--- src/rtl/imm_encoder_if.sv ---
// Request/response bundle for imm_encoder: upstream request handshake, downstream
// result handshake, and the running error count.
interface imm_encoder_if;
  logic        in_valid;
  logic        in_ready;
  logic [31:0] ImmExt;
  logic [2:0]  ImmSrc;
  logic [31:0] Base;
  logic        out_valid;
  logic        out_ready;
  logic [31:0] Instr;
  logic        Err;
  logic [7:0]  ErrCnt;

  modport master (
    output in_valid, ImmExt, ImmSrc, Base, out_ready,
    input  in_ready, out_valid, Instr, Err, ErrCnt
  );

  modport slave (
    input  in_valid, ImmExt, ImmSrc, Base, out_ready,
    output in_ready, out_valid, Instr, Err, ErrCnt
  );
endinterface

--- src/rtl/imm_encoder.sv ---
// Packs a sign-extended immediate into a RISC-V instruction word and flags
// immediates that do not fit the format; results pass through a 2-entry FIFO.
module imm_encoder (
  input  logic         clk,
  input  logic         reset_n,
  imm_encoder_if.slave bus
);

  // Returns {err, instr}; the immediate fields are written even when err is set.
  function automatic logic [32:0] encode(input logic [31:0] imm,
                                         input logic [2:0]  src,
                                         input logic [31:0] base);
    logic [31:0] instr;
    logic        err;
    instr = base;
    err   = 1'b0;
    case (src)
      3'b000: begin
        instr[31:20] = imm[11:0];
        err = !((&imm[31:11]) || !(|imm[31:11]));
      end
      3'b001: begin
        instr[31:25] = imm[11:5];
        instr[11:7]  = imm[4:0];
        err = !((&imm[31:11]) || !(|imm[31:11]));
      end
      3'b010: begin
        instr[31]    = imm[12];
        instr[30:25] = imm[10:5];
        instr[11:8]  = imm[4:1];
        instr[7]     = imm[11];
        err = imm[0] || !((&imm[31:12]) || !(|imm[31:12]));
      end
      3'b011: begin
        instr[31]    = imm[20];
        instr[30:21] = imm[10:1];
        instr[20]    = imm[11];
        instr[19:12] = imm[19:12];
        err = imm[0] || !((&imm[31:20]) || !(|imm[31:20]));
      end
      3'b100: begin
        instr[31:12] = imm[31:12];
        err = |imm[11:0];
      end
      default: err = 1'b1;
    endcase
    return {err, instr};
  endfunction

  function automatic logic [7:0] sat_inc(input logic [7:0] cnt);
    return (cnt == 8'hFF) ? cnt : cnt + 8'd1;
  endfunction

  logic [31:0] instr_p0 [2];
  logic        err_p0   [2];
  logic [1:0]  count_p0;
  logic        rd_ptr_p0;
  logic        wr_ptr_p0;
  logic [7:0]  err_cnt_p0;

  logic        can_accept;
  logic        has_data;
  logic        push;
  logic        pop;
  logic [32:0] enc;

  assign can_accept = (count_p0 != 2'd2);
  assign has_data   = (count_p0 != 2'd0);
  assign push       = bus.in_valid && can_accept;
  assign pop        = has_data && bus.out_ready;
  assign enc        = encode(bus.ImmExt, bus.ImmSrc, bus.Base);

  // Stage p0: FIFO control and error counter
  always_ff @(posedge clk) begin
    if (!reset_n) begin
      count_p0   <= 2'd0;
      rd_ptr_p0  <= 1'b0;
      wr_ptr_p0  <= 1'b0;
      err_cnt_p0 <= 8'd0;
    end else begin
      if (push) begin
        wr_ptr_p0 <= ~wr_ptr_p0;
        if (enc[32]) err_cnt_p0 <= sat_inc(err_cnt_p0);
      end
      if (pop) rd_ptr_p0 <= ~rd_ptr_p0;
      case ({push, pop})
        2'b10:   count_p0 <= count_p0 + 2'd1;
        2'b01:   count_p0 <= count_p0 - 2'd1;
        default: count_p0 <= count_p0;
      endcase
    end
  end

  // Stage p0: FIFO storage; stale contents are masked by has_data
  always_ff @(posedge clk) begin
    if (push) begin
      instr_p0[wr_ptr_p0] <= enc[31:0];
      err_p0[wr_ptr_p0]   <= enc[32];
    end
  end

  assign bus.in_ready  = can_accept;
  assign bus.out_valid = has_data;
  assign bus.Instr     = has_data ? instr_p0[rd_ptr_p0] : 32'd0;
  assign bus.Err       = has_data ? err_p0[rd_ptr_p0] : 1'b0;
  assign bus.ErrCnt    = err_cnt_p0;

endmodule

--- src/flat_wrapper.sv ---
// flat-port wrapper written by rule: the top's interface ports become plain ports
module imm_encoder_flat 
  (clk, reset_n, bus_in_valid, bus_ImmExt, bus_ImmSrc, bus_Base, bus_out_ready, bus_in_ready, bus_out_valid, bus_Instr, bus_Err, bus_ErrCnt);
  imm_encoder_if bus_i ();
  input  logic clk;
  input  logic reset_n;
  input wire logic [$bits(bus_i.in_valid)-1:0] bus_in_valid;
  input wire logic [$bits(bus_i.ImmExt)-1:0] bus_ImmExt;
  input wire logic [$bits(bus_i.ImmSrc)-1:0] bus_ImmSrc;
  input wire logic [$bits(bus_i.Base)-1:0] bus_Base;
  input wire logic [$bits(bus_i.out_ready)-1:0] bus_out_ready;
  output wire logic [$bits(bus_i.in_ready)-1:0] bus_in_ready;
  output wire logic [$bits(bus_i.out_valid)-1:0] bus_out_valid;
  output wire logic [$bits(bus_i.Instr)-1:0] bus_Instr;
  output wire logic [$bits(bus_i.Err)-1:0] bus_Err;
  output wire logic [$bits(bus_i.ErrCnt)-1:0] bus_ErrCnt;
  assign bus_i.in_valid = bus_in_valid;
  assign bus_i.ImmExt = bus_ImmExt;
  assign bus_i.ImmSrc = bus_ImmSrc;
  assign bus_i.Base = bus_Base;
  assign bus_i.out_ready = bus_out_ready;
  assign bus_in_ready = bus_i.in_ready;
  assign bus_out_valid = bus_i.out_valid;
  assign bus_Instr = bus_i.Instr;
  assign bus_Err = bus_i.Err;
  assign bus_ErrCnt = bus_i.ErrCnt;
  imm_encoder u_core (.clk(clk), .reset_n(reset_n), .bus(bus_i));
endmodule
--- config.mk ---
export PLATFORM = ihp-sg13g2
export DESIGN_NAME = imm_encoder_flat
export DESIGN_NICKNAME = d
export VERILOG_FILES = /design/src/rtl/imm_encoder_if.sv /design/src/rtl/imm_encoder.sv /design/src/flat_wrapper.sv
export SDC_FILE = /design/constraint.sdc
export NUM_CORES = 1
export LEC_CHECK = 0
export BUFFER_PORTS_ARGS = -buffer_cell sg13g2_buf_2
export CAP_MARGIN = 20
export CORE_AREA = 24 24 149 140
export CTS_CLUSTER_SIZE = 7
export DETAILED_ROUTE_END_ITERATION = 8
export DIE_AREA = 0 0 173 164
export PLACE_DENSITY = 0.85
export SYNTH_ARGS = -nofsm -noshare
export SYNTH_HDL_FRONTEND = slang
export SYNTH_SLANG_ARGS = --single-unit
--- constraint.sdc ---
create_clock -name clk -period 2.61 [get_ports clk]
set_input_delay 0.1305 -clock clk [delete_from_list [all_inputs] [get_ports clk]]
set_output_delay 0.1305 -clock clk [all_outputs]
set_load 0.02 [all_outputs]
--- ihp-sg13g2_excerpts/config.mk ---
# From ihp-sg13g2/config.mk (excerpt)
# A value set with ?= is a default, which the design's own settings replace.
export DONT_USE_CELLS += \
sg13g2_lgcp_1 \
sg13g2_sighold \
sg13g2_slgcp_1 \
sg13g2_dfrbp_2
export MIN_ROUTING_LAYER    ?= Metal2
export MAX_ROUTING_LAYER    ?= Metal5
--- ihp-sg13g2_excerpts/tech.lef ---
# From ihp-sg13g2/lef/sg13g2_tech.lef (excerpt)
LAYER Metal2
  TYPE ROUTING ;
  DIRECTION VERTICAL ;
  PITCH 0.48 ;
  WIDTH 0.20 ;
END Metal2
LAYER Metal3
  TYPE ROUTING ;
  DIRECTION HORIZONTAL ;
  PITCH 0.42 ;
  WIDTH 0.20 ;
END Metal3
LAYER Metal4
  TYPE ROUTING ;
  DIRECTION VERTICAL ;
  PITCH 0.48 ;
  WIDTH 0.20 ;
END Metal4
LAYER Metal5
  TYPE ROUTING ;
  DIRECTION HORIZONTAL ;
  PITCH 0.42 ;
  WIDTH 0.20 ;
END Metal5
# From ihp-sg13g2/lef/sg13g2_stdcell.lef (excerpt)
SITE CoreSite
  CLASS CORE ;
  SIZE 0.48 BY 3.78 ;
END CoreSite
--- ihp-sg13g2_excerpts/setRC.tcl ---
# From ihp-sg13g2/setRC.tcl (excerpt)
# Resistance in kohm and capacitance in pF, per um of wire. Final timing uses extracted values instead.
set_layer_rc -layer Metal2 -resistance 2.53519E-03 -capacitance 1.69121E-04
set_layer_rc -layer Metal3 -resistance 1.54329E-03 -capacitance 1.82832E-04
set_layer_rc -layer Metal4 -resistance 6.31424E-04 -capacitance 1.66454E-04
set_layer_rc -layer Metal5 -resistance 6.84051E-04 -capacitance 8.57431E-05
set_wire_rc -signal -resistance 2.07259E-03 -capacitance 1.73072E-04
set_wire_rc -clock -resistance 2.48603E-03 -capacitance 1.44812E-04
--- ihp-sg13g2_excerpts/cells.lib ---
/* Excerpt of the cell library that the flow read, with its values unchanged. It holds, for a
   selection of cell families, the type with the most total area after synthesis. It also covers
   part of the worst setup path after layout. Delay tables are given for some arcs of that path, cut
   to the rows and columns near its slews and loads. Of an arc's conditions, only those that set its
   delay on the path are kept. Other cells, attributes and tables are omitted. */
/* ihp-sg13g2/lib/sg13g2_stdcell_typ_1p20V_25C.lib */
library (sg13g2_stdcell_typ_1p20V_25C) {
  delay_model : table_lookup;
  capacitive_load_unit (1,pf);
  leakage_power_unit : "1pW";
  time_unit : "1ns";
  voltage_unit : "1V";
  nom_temperature : 25;
  nom_voltage : 1.2;
  operating_conditions (sg13g2_stdcell_typ_1p20V_25C) {
    process : 1;
    temperature : 25;
    voltage : 1.2;
  }
  lu_table_template (TIMING_DELAY_7x7ds1) {
    variable_1 : input_net_transition;
    variable_2 : total_output_net_capacitance;
  }
  cell (sg13g2_a21oi_1) {
    area : 9.072;
    cell_leakage_power : 114.477;
    pin (Y) {
      direction : "output";
      function : "!((A1*A2)+B1)";
    }
    pin (A1) {
      direction : "input";
      capacitance : 0.00301392;
      rise_capacitance : 0.00298592;
      fall_capacitance : 0.00304192;
    }
    pin (A2) {
      direction : "input";
      capacitance : 0.00304949;
      rise_capacitance : 0.00309582;
      fall_capacitance : 0.00300316;
    }
    pin (B1) {
      direction : "input";
      capacitance : 0.00287829;
      rise_capacitance : 0.0029488;
      fall_capacitance : 0.00280779;
    }
  }
  cell (sg13g2_and2_1) {
    area : 9.072;
    pin (X) {
      direction : "output";
      function : "(A*B)";
      timing () {
        related_pin : "B";
        timing_sense : positive_unate;
        timing_type : combinational;
        cell_rise (TIMING_DELAY_7x7ds1) {
          index_1 ("0.0186, 0.0966, 0.174");
          index_2 ("0.001, 0.0234");
          values ( \
            "0.0708644, 0.139707", \
            "0.101782, 0.171414", \
            "0.12286, 0.19369" \
          );
        }
      }
    }
    pin (A) {
      direction : "input";
      capacitance : 0.00254256;
      rise_capacitance : 0.00254437;
      fall_capacitance : 0.00254074;
    }
    pin (B) {
      direction : "input";
      capacitance : 0.00253612;
      rise_capacitance : 0.0025895;
      fall_capacitance : 0.00248274;
    }
  }
  cell (sg13g2_buf_1) {
    area : 7.2576;
    pin (X) {
      direction : "output";
      function : "A";
      timing () {
        related_pin : "A";
        timing_sense : positive_unate;
        timing_type : combinational;
        cell_rise (TIMING_DELAY_7x7ds1) {
          index_1 ("0.3294, 0.6408");
          index_2 ("0.039, 0.0648");
          values ( \
            "0.246186, 0.317797", \
            "0.292117, 0.363637" \
          );
        }
      }
    }
    pin (A) {
      direction : "input";
      capacitance : 0.00226339;
      rise_capacitance : 0.00229273;
      fall_capacitance : 0.00223405;
    }
  }
  cell (sg13g2_dfrbpq_1) {
    area : 48.9888;
    cell_leakage_power : 510.516;
    pin (Q) {
      direction : "output";
      function : "IQ";
      timing () {
        related_pin : "CLK";
        timing_sense : non_unate;
        timing_type : rising_edge;
        cell_rise (TIMING_DELAY_7x7ds1) {
          index_1 ("0.0186, 0.0966");
          index_2 ("0.001, 0.0234");
          values ( \
            "0.156312, 0.221556", \
            "0.193883, 0.259702" \
          );
        }
      }
    }
    pin (CLK) {
      direction : "input";
      capacitance : 0.00276968;
      rise_capacitance : 0.00296935;
      fall_capacitance : 0.00253673;
    }
    pin (D) {
      direction : "input";
      capacitance : 0.00141962;
      rise_capacitance : 0.00140953;
      fall_capacitance : 0.00142972;
    }
    pin (RESET_B) {
      direction : "input";
      capacitance : 0.00508666;
      rise_capacitance : 0.00509659;
      fall_capacitance : 0.00507838;
    }
    ff (IQ,IQN) {
      clear : "RESET_B'";
      clocked_on : "CLK";
      next_state : "D";
    }
  }
  cell (sg13g2_inv_1) {
    area : 5.4432;
    pin (Y) {
      direction : "output";
      function : "!(A)";
      timing () {
        related_pin : "A";
        timing_sense : negative_unate;
        timing_type : combinational;
        cell_fall (TIMING_DELAY_7x7ds1) {
          index_1 ("0.0186, 0.0966");
          index_2 ("0.001, 0.0234");
          values ( \
            "0.0198838, 0.0721482", \
            "0.0396842, 0.11785" \
          );
        }
      }
    }
    pin (A) {
      direction : "input";
      capacitance : 0.00286745;
      rise_capacitance : 0.0029192;
      fall_capacitance : 0.00281571;
    }
  }
  cell (sg13g2_mux2_1) {
    area : 18.144;
    cell_leakage_power : 246.339;
    pin (X) {
      direction : "output";
      function : "(!S*A0)+(S*A1)";
      timing () {
        related_pin : "S";
        timing_sense : negative_unate;
        timing_type : combinational;
        when : "(A0 * !A1)";
        cell_fall (TIMING_DELAY_7x7ds1) {
          index_1 ("0.0966, 0.174, 0.3294");
          index_2 ("0.001, 0.0234");
          values ( \
            "0.171992, 0.237997", \
            "0.193266, 0.259153", \
            "0.223782, 0.289763" \
          );
        }
      }
    }
    pin (A0) {
      direction : "input";
      capacitance : 0.00278055;
      rise_capacitance : 0.00282301;
      fall_capacitance : 0.00273808;
    }
    pin (A1) {
      direction : "input";
      capacitance : 0.00288461;
      rise_capacitance : 0.0029269;
      fall_capacitance : 0.00284232;
    }
    pin (S) {
      direction : "input";
      capacitance : 0.00505031;
      rise_capacitance : 0.00509659;
      fall_capacitance : 0.00500403;
    }
  }
  cell (sg13g2_nand2_1) {
    area : 7.2576;
    cell_leakage_power : 81.2456;
    pin (Y) {
      direction : "output";
      function : "!(A*B)";
      timing () {
        related_pin : "B";
        timing_sense : negative_unate;
        timing_type : combinational;
        cell_rise (TIMING_DELAY_7x7ds1) {
          index_1 ("0.0186, 0.0966");
          index_2 ("0.001, 0.0234");
          values ( \
            "0.0264791, 0.090237", \
            "0.0522366, 0.133473" \
          );
        }
      }
    }
    pin (A) {
      direction : "input";
      capacitance : 0.00288593;
      rise_capacitance : 0.00292764;
      fall_capacitance : 0.00284422;
    }
    pin (B) {
      direction : "input";
      capacitance : 0.00297812;
      rise_capacitance : 0.00309603;
      fall_capacitance : 0.0028602;
    }
  }
  cell (sg13g2_nor2b_1) {
    area : 9.072;
    pin (Y) {
      direction : "output";
      function : "!(A+!B_N)";
      timing () {
        related_pin : "B_N";
        timing_sense : positive_unate;
        timing_type : combinational;
        cell_rise (TIMING_DELAY_7x7ds1) {
          index_1 ("0.0186, 0.0966, 0.174");
          index_2 ("0.0234, 0.039, 0.0648");
          values ( \
            "0.203199, 0.292994, 0.441362", \
            "0.236985, 0.327056, 0.475574", \
            "0.258726, 0.348764, 0.49739" \
          );
        }
      }
    }
    pin (A) {
      direction : "input";
      capacitance : 0.00292348;
      rise_capacitance : 0.00299738;
      fall_capacitance : 0.00284958;
    }
    pin (B_N) {
      direction : "input";
      capacitance : 0.00226593;
      rise_capacitance : 0.00229613;
      fall_capacitance : 0.00223574;
    }
  }
  cell (sg13g2_o21ai_1) {
    area : 9.072;
    cell_leakage_power : 126.64;
    pin (Y) {
      direction : "output";
      function : "!((A1+A2)*B1)";
    }
    pin (A1) {
      direction : "input";
      capacitance : 0.00337155;
      rise_capacitance : 0.00346418;
      fall_capacitance : 0.00327892;
    }
    pin (A2) {
      direction : "input";
      capacitance : 0.0033406;
      rise_capacitance : 0.00352754;
      fall_capacitance : 0.00315366;
    }
    pin (B1) {
      direction : "input";
      capacitance : 0.00320963;
      rise_capacitance : 0.00329962;
      fall_capacitance : 0.00311964;
    }
  }
}
# Word-level counts from Yosys, hierarchy flattened
# Memories as Yosys holds them, arrays and structs flattened. A register that Yosys moved wholly into a read port is not among the register bits.
# Cells that the tools add are included.
# Widths: inputs -> output; s select.
# totals
reg_bits	12
ram_bits	66
inputBits	71
output_inout_bits	43
elab_cells	60
mem_count	2
# classes
add_sub_neg	3
eq_ne	8
mux	14
bitwise_logic	3
reduce_logical	26
# mem_list
memory	words	word_bits	rd	rd_ports_with_merged_regs	write_ports	line_no	rtl
u_core.instr_p0	2	32	1	1	1	imm_encoder.sv:54	logic [31:0] instr_p0 [2];
u_core.err_p0	2	1	1	1	1	imm_encoder.sv:55	logic err_p0 [2];
# ops
operator	count
$mux 32	1
$pmux 7 s4	1
$reduce_or 12->1	2
$reduce_and 21->1	1
$reduce_or 21->1	1
$reduce_and 20->1	1
$reduce_or 20->1	1
$pmux 5 s3	1
$reduce_and 12->1	1
$pmux 5 s2	1
$add 8x1->8 const B	1
$eq 8x8->1 const B	1
$mux 8	1
$mux 1	7
$eq 3x2->1 const B	2
$logic_not 1->1	6
$logic_or 1x1->1	5
$pmux 1 s4	1
$pmux 2 s2	1
$reduce_bool 2->1	2
$reduce_or 2->1	2
$eq 3x1->1 const B	1
$eq 3x3->1 const B	1
$logic_not 3->1	1
other kinds (8)	11

# Logic depth before layout (Yosys ltp)
# logic_depth
word_depth	7
mapped_depth	9
ltp_nobuf	6

# Least setup slack after synthesis
# Ideal clock, no wire load.
# synth_timing
kind	register -> register
start	reg u_core.count_p0[0]
end	mem u_core.instr_p0[0][27]
setup_time_ps	122
t_arrival_ps	1032
required_ps	2488
path_slack_ps	1456
path_stages_with_launch	8
path_buffers	2
synth_period_minus_slack_ps	1154
path_cell_list	dfrbpq_1 > inv_1 > nand2_1 > and2_1 > nor2b_1 > buf_2 > buf_2 > mux2_1
# synth_via
elab_chain_cells	4
# synth_lines
element	line_no	rtl
from (decl)	imm_encoder.sv:56	logic [1:0] count_p0;
from (signal assigned)	imm_encoder.sv:87	2'b10: count_p0 <= count_p0 + 2'd1;
from (signal assigned)	imm_encoder.sv:88	2'b01: count_p0 <= count_p0 - 2'd1;
from (signal assigned)	imm_encoder.sv:89	default: count_p0 <= count_p0;
$ne 2x2->1	imm_encoder.sv:67	assign can_accept = (count_p0 != 2'd2);
via bus_in_ready	flat_wrapper.sv:12	output wire logic [$bits(bus_i.in_ready)-1:0] bus_in_ready;
$logic_and 1x1->1	imm_encoder.sv:69	assign push = bus.in_valid && can_accept;
$mux 1	imm_encoder.sv:96	if (push) begin
$mux 1 (implied by the code)	imm_encoder.sv:97	instr_p0[wr_ptr_p0] <= enc[31:0];
to (decl)	imm_encoder.sv:54	
# The timed path passes the listed nets, and every way through them passes these cells.

# Final worst setup path
# layout_timing
start	reg u_core.count_p0[0]
end	mem u_core.instr_p0[0][28]
# layout_via
elab_chain_cells	4
# layout_lines
element	line_no
$ne 2x2->1	imm_encoder.sv:67
$logic_and 1x1->1	imm_encoder.sv:69
$mux 1	imm_encoder.sv:96
$mux 1 (implied by the code)	imm_encoder.sv:97
# No other way between the ends.

# Cells and area after synthesis, for the excerpt's cell types
# synth_cell_usage
lib_cell	count	total_area_um2
dfrbpq_1	79	3870.1
mux2_1	82	1487.8
nand2_1	65	471.7
a21oi_1	46	417.3
o21ai_1	27	244.9
buf_1	17	123.4
inv_1	12	65.3
and2_1	4	36.3
nor2b_1	1	9.1
types not in the excerpt (25)	131	1380.5
total	464	8106.5

# Slew, load and delay along the final worst setup path
# With extracted wires. A load is pins plus wire; the timer also models wire resistance, so a delay can differ from the table's value at that load.
# layout_launch
kind	register -> register
launch_clk_at_ns	0.3308
# layout_path_arcs
lib_cell	pins	edges	input_wire_delay_ns	input_slew_ns	output_load_pF	cell_delay_ns
dfrbpq_1	CLK to Q	rise to rise	0.0000	0.0335	0.0172	0.2107
inv_1	A to Y	rise to fall	0.0003	0.0780	0.0142	0.0774
nand2_1	B to Y	fall to rise	0.0001	0.0608	0.0115	0.0746
and2_1	B to X	rise to rise	0.0001	0.0643	0.0201	0.1479
nor2b_1	B_N to Y	rise to rise	0.0003	0.0918	0.0545	0.4134
buf_1	A to X	rise to rise	0.0004	0.4543	0.0579	0.3168
mux2_1	S to X	rise to fall	0.0004	0.2409	0.0073	0.2248
# layout_path_end
t_arrival_ns	1.7981
required_ns	2.8222
path_slack_ns	1.0241

==> out/metrics.sh <==
SYNTH.TOP_CELLS.BY_COUNT='sg13g2_mux2_1, sg13g2_dfrbpq_1, sg13g2_nand2_1'
CELLLEAKAGEPOWER_uW=0.318
N_TAP_CELL=0
DRV_FANOUT=1
FP.DIEAREA_MM2=0.0284
ANTENNA-DIODE-COUNT=0
MAIN_AREA_CONTRIBUTORS_AFTER_SYNTHESIS='sg13g2_dfrbpq_1, sg13g2_mux2_1, sg13g2_nand2_1'
CRITICAL_PATH_START_END_CLASSIFICATION='reg -> reg'
POSTSYNTHREGISTERBITS=79
GRT_ANTENNA_BEFORE_REPAIR=0
SYNTH_TOP_FLOP_CELL='sg13g2_dfrbpq_1'
CTS-BUFFERS-INSERTED=17
TIMING.HOLD.WORST.CLASS='in -> reg'
YOSYSMOSTFREQUENTCELL='sg13g2_mux2_1'
CRIT_FANOUT=8
FINAL.SETUP.TNS_NS=0
REMAINING_DRC_ERRORS=0
SYNTHESIS.AREA_PER_INSTANCE_UM2=17.5
GRTUSAGETOTAL_PCT=8.48
CLK_ROOT_BUF='sg13g2_buf_4'
FINAL-SETUP-VIOL-COUNT=0
CTSLONGESTPATHBUFFERS=2
CLOCK-SINKS=79
WORST-SLEW-PIN-TRANSITION_NS=0.534
YOSYS.CELL_TYPES.COUNT=34
MAXIMUM_NUMBER_OF_PINS_ON_ONE_NET_BEFORE_GLOBAL_ROUTE_REPAIR=17
MAXCLOCKFREQUENCY_MHz=631
CTS_RESIZED=0
FINCLKSKEW_NS=0.00351
ROUTABILITYCONGESTION=0.570
POST_DRT_WL_PER_CELL_UM=26.0
CLKLATENCYLATEPIN_NS=0.33
GRT_BUSIEST_LAYER='Metal2'
RUN_STATUS='finished, violations left'
POWER_PER_CELL_AREA_mW_PER_MM2=329
CTS_MAX_LEVEL=4
GRT_FIRST_PASS_WIRELENGTH_UM=27300
WORST-ENDPOINT-REQUIRED_NS=2.82
GRT_USE_METAL2_PCT=22.3
ROUTED_WL_UM=17700
START_KIND='flip-flop'
TIMING_HOLD_VIOLATIONS_FINAL=0
FINAL_CYCLE_UTILIZATION_OF_THE_CRITICAL_PATH_PCT=60.8
FIRST_PASS_ITERS=4
PRECTSSETUPSLACK_NS=0.788
DRV_SLEW=0
POST-ROUTE-WORST-SETUP-SLACK_NS=1.02
ROWS=30
LAYOUT-DRIVE-GT1-SHARE_PCT=20.2
NUM_VIAS=3810
P_TOTAL_uW=3330
GRT_OVERFLOW=0
CRITICAL_PATH_ARRIVAL_NS=1.80
DRTANTENNAVIOLNETS=0
VDD.IR_DROP.WORST_mV=8.20
DESIGN_AREA_MM2=0.0101
REPORTED_MAX_CAP_VIOLATION_COUNT=0
GLOBALROUTEMETAL4UTIL_PCT=0
VIOLATIONS='fanout limit'
PORT_BUFFERS=113
VIAS_IN_THE_FIRST_GLOBAL_ROUTE=3986
CTS_TREE='done'
DP_HPWL_UM=14200
FLOORPLAN.INITIALDENSITY_PCT=57.3
HOLDWS_NS=0.0481
FP.DIEW_UM=173
TOP_CELL_TYPE_BY_TOTAL_AREA_AFTER_SYNTHESIS='sg13g2_dfrbpq_1'
FINAL_PERIOD_MINUS_WORST_SETUP_SLACK_NS=1.59
PIN_COUNT=114
GR-USAGE-METAL3_PCT=12.8
RSZ_0062_RAISED_AFTER_GLOBAL_ROUTING='no'
NETLIST_INSTANCES=464
PLACEABLE_CORE_REGION_MM2=0.0142
SYN-CELL-AREA_MM2=0.00811
FINAL_NETS=754
SLEW-LIMIT-HEADROOM_PCT=78.7
VIA_PER_INST=5.59
YS.WARNINGS.COUNT=1
YS_SEQ_AREA_SHARE_PCT=47.7
YOSYSTOPAREACELLSHARE_PCT=47.7
WORSTSETUPENDPOINTTYPE='flip-flop'
CHIPHEIGHT_UM=164
DRT_ITER0_DRC=202
DETAILED_PLACE.AREA_MM2=0.00959
AREAGROWTHSYNTHTOFINISH_PCT=24.8
WORST_SETUP_HOLD_PATH_CLK_SLEW_NS=0.03
==> cell usage in the layout (no fill, tap or decap), drive strengths merged <==
cell type / n
dlygate4sd3: 8
nand2b: 38
or3: 4
nor3: 3
xnor2: 1
inv: 13
nand4: 6
dfrbpq: 79
nor2b: 2
nand2: 65
nor2: 21
or4: 2
a221oi: 2
tiehi: 79
nand3b: 2
buf: 163
a21oi: 49
nand3: 10
and2: 4
and3: 3
and4: 1
o21ai: 27
a22oi: 6
xor2: 1
mux2: 82
nor4: 9
a21o: 2
==> worst max-delay path, stage by stage, from the launching register on <==
cell and delay, ns:
sg13g2_dfrbpq_1 0.21, sg13g2_inv_1 0.08, sg13g2_nand2_1 0.07, sg13g2_and2_1 0.15, sg13g2_nor2b_1 0.41, sg13g2_buf_1 0.32, sg13g2_mux2_1 0.22
==> final cells by class <==
| class | count | area, um^2 |
|---|---|---|
| Clock inverter | 1 | 5.44 |
| Clock buffer | 17 | 392 |
| Inverter | 12 | 65.3 |
| Timing Repair Buffer | 154 | 1400 |
| Tie cell | 79 | 573 |
| Multi-Input combinational cell | 340 | 3820 |
| Fill cell | 650 | 4030 |
| Sequential cell | 79 | 3870 |
==> per-layer routing <==
layer,routed length (um),vias to the layer above,share of wire (%)
Metal5,0,-,0
Metal1,-,2030,-
Metal2,9700,1696,55
Metal4,376,0,2.1
Metal3,7640,84,43
==> cell families (layout without fill, tap and decap cells) <==
group / count (synthesis) / after routing / synth area share (%)
buffers and inverters: 44 / 184 / 5.08
DFF: 79 / 79 / 47.7
and+or+nand+nor: 170 / 170 / 18.2
muxes: 82 / 82 / 18.4
AOI/OAI and AO/OA: 86 / 86 / 10.2
xor gates and xnor gates: 2 / 2 / 0.358
other: 1 / 79 / 0.0895
==> report_power, final <==
group          internal (uW)  total (uW)  switching (uW)
logic                    267         529             261
registers               1940        2030            86.5
clock network            463         774             311
==> stage by stage <==
| step | utilization [%] | instances |
|---|---|---|
| after floorplan | - | 542 |
| after global placement | 67.8 | 656 |
| after detailed placement | 67.8 | 656 |
| after CTS | 71.5 | 682 |
| after global routing | 71.5 | 682 |
| final | 71.5 | 682 |
==> state kept, by name (all words and copies together), names as in the netlist, named ones only <==
register,count
u_core.err_p0,2
u_core.rd_ptr_p0,1
u_core.count_p0,2
u_core.wr_ptr_p0,1
u_core.bus.ErrCnt,8
u_core.instr_p0,64
==> timing repair <==
item                      4_1_cts  5_1_grt
hold buffers                    8        0
setup buffers                   0        0
hold endpoints to repair       17        0
==> final timing paths <==
path / startpoint / end / slack, ns / cells past startpoint
setup / recovery: u_core.count_p0[0]$_SDFFE_PN0P_ / u_core.instr_p0[0][28]$_DFFE_PP_ / 1.02 / 6
hold / removal: bus_out_ready / u_core.count_p0[0]$_SDFFE_PN0P_ / 0.05 / 3
setup reg to reg: u_core.count_p0[0]$_SDFFE_PN0P_ / u_core.instr_p0[0][28]$_DFFE_PP_ / 1.02 / 6
hold reg to reg: u_core.instr_p0[0][21]$_DFFE_PP_ / u_core.instr_p0[0][21]$_DFFE_PP_ / 0.28 / 2
No activity file was read; power rests on OpenSTA's default activity.
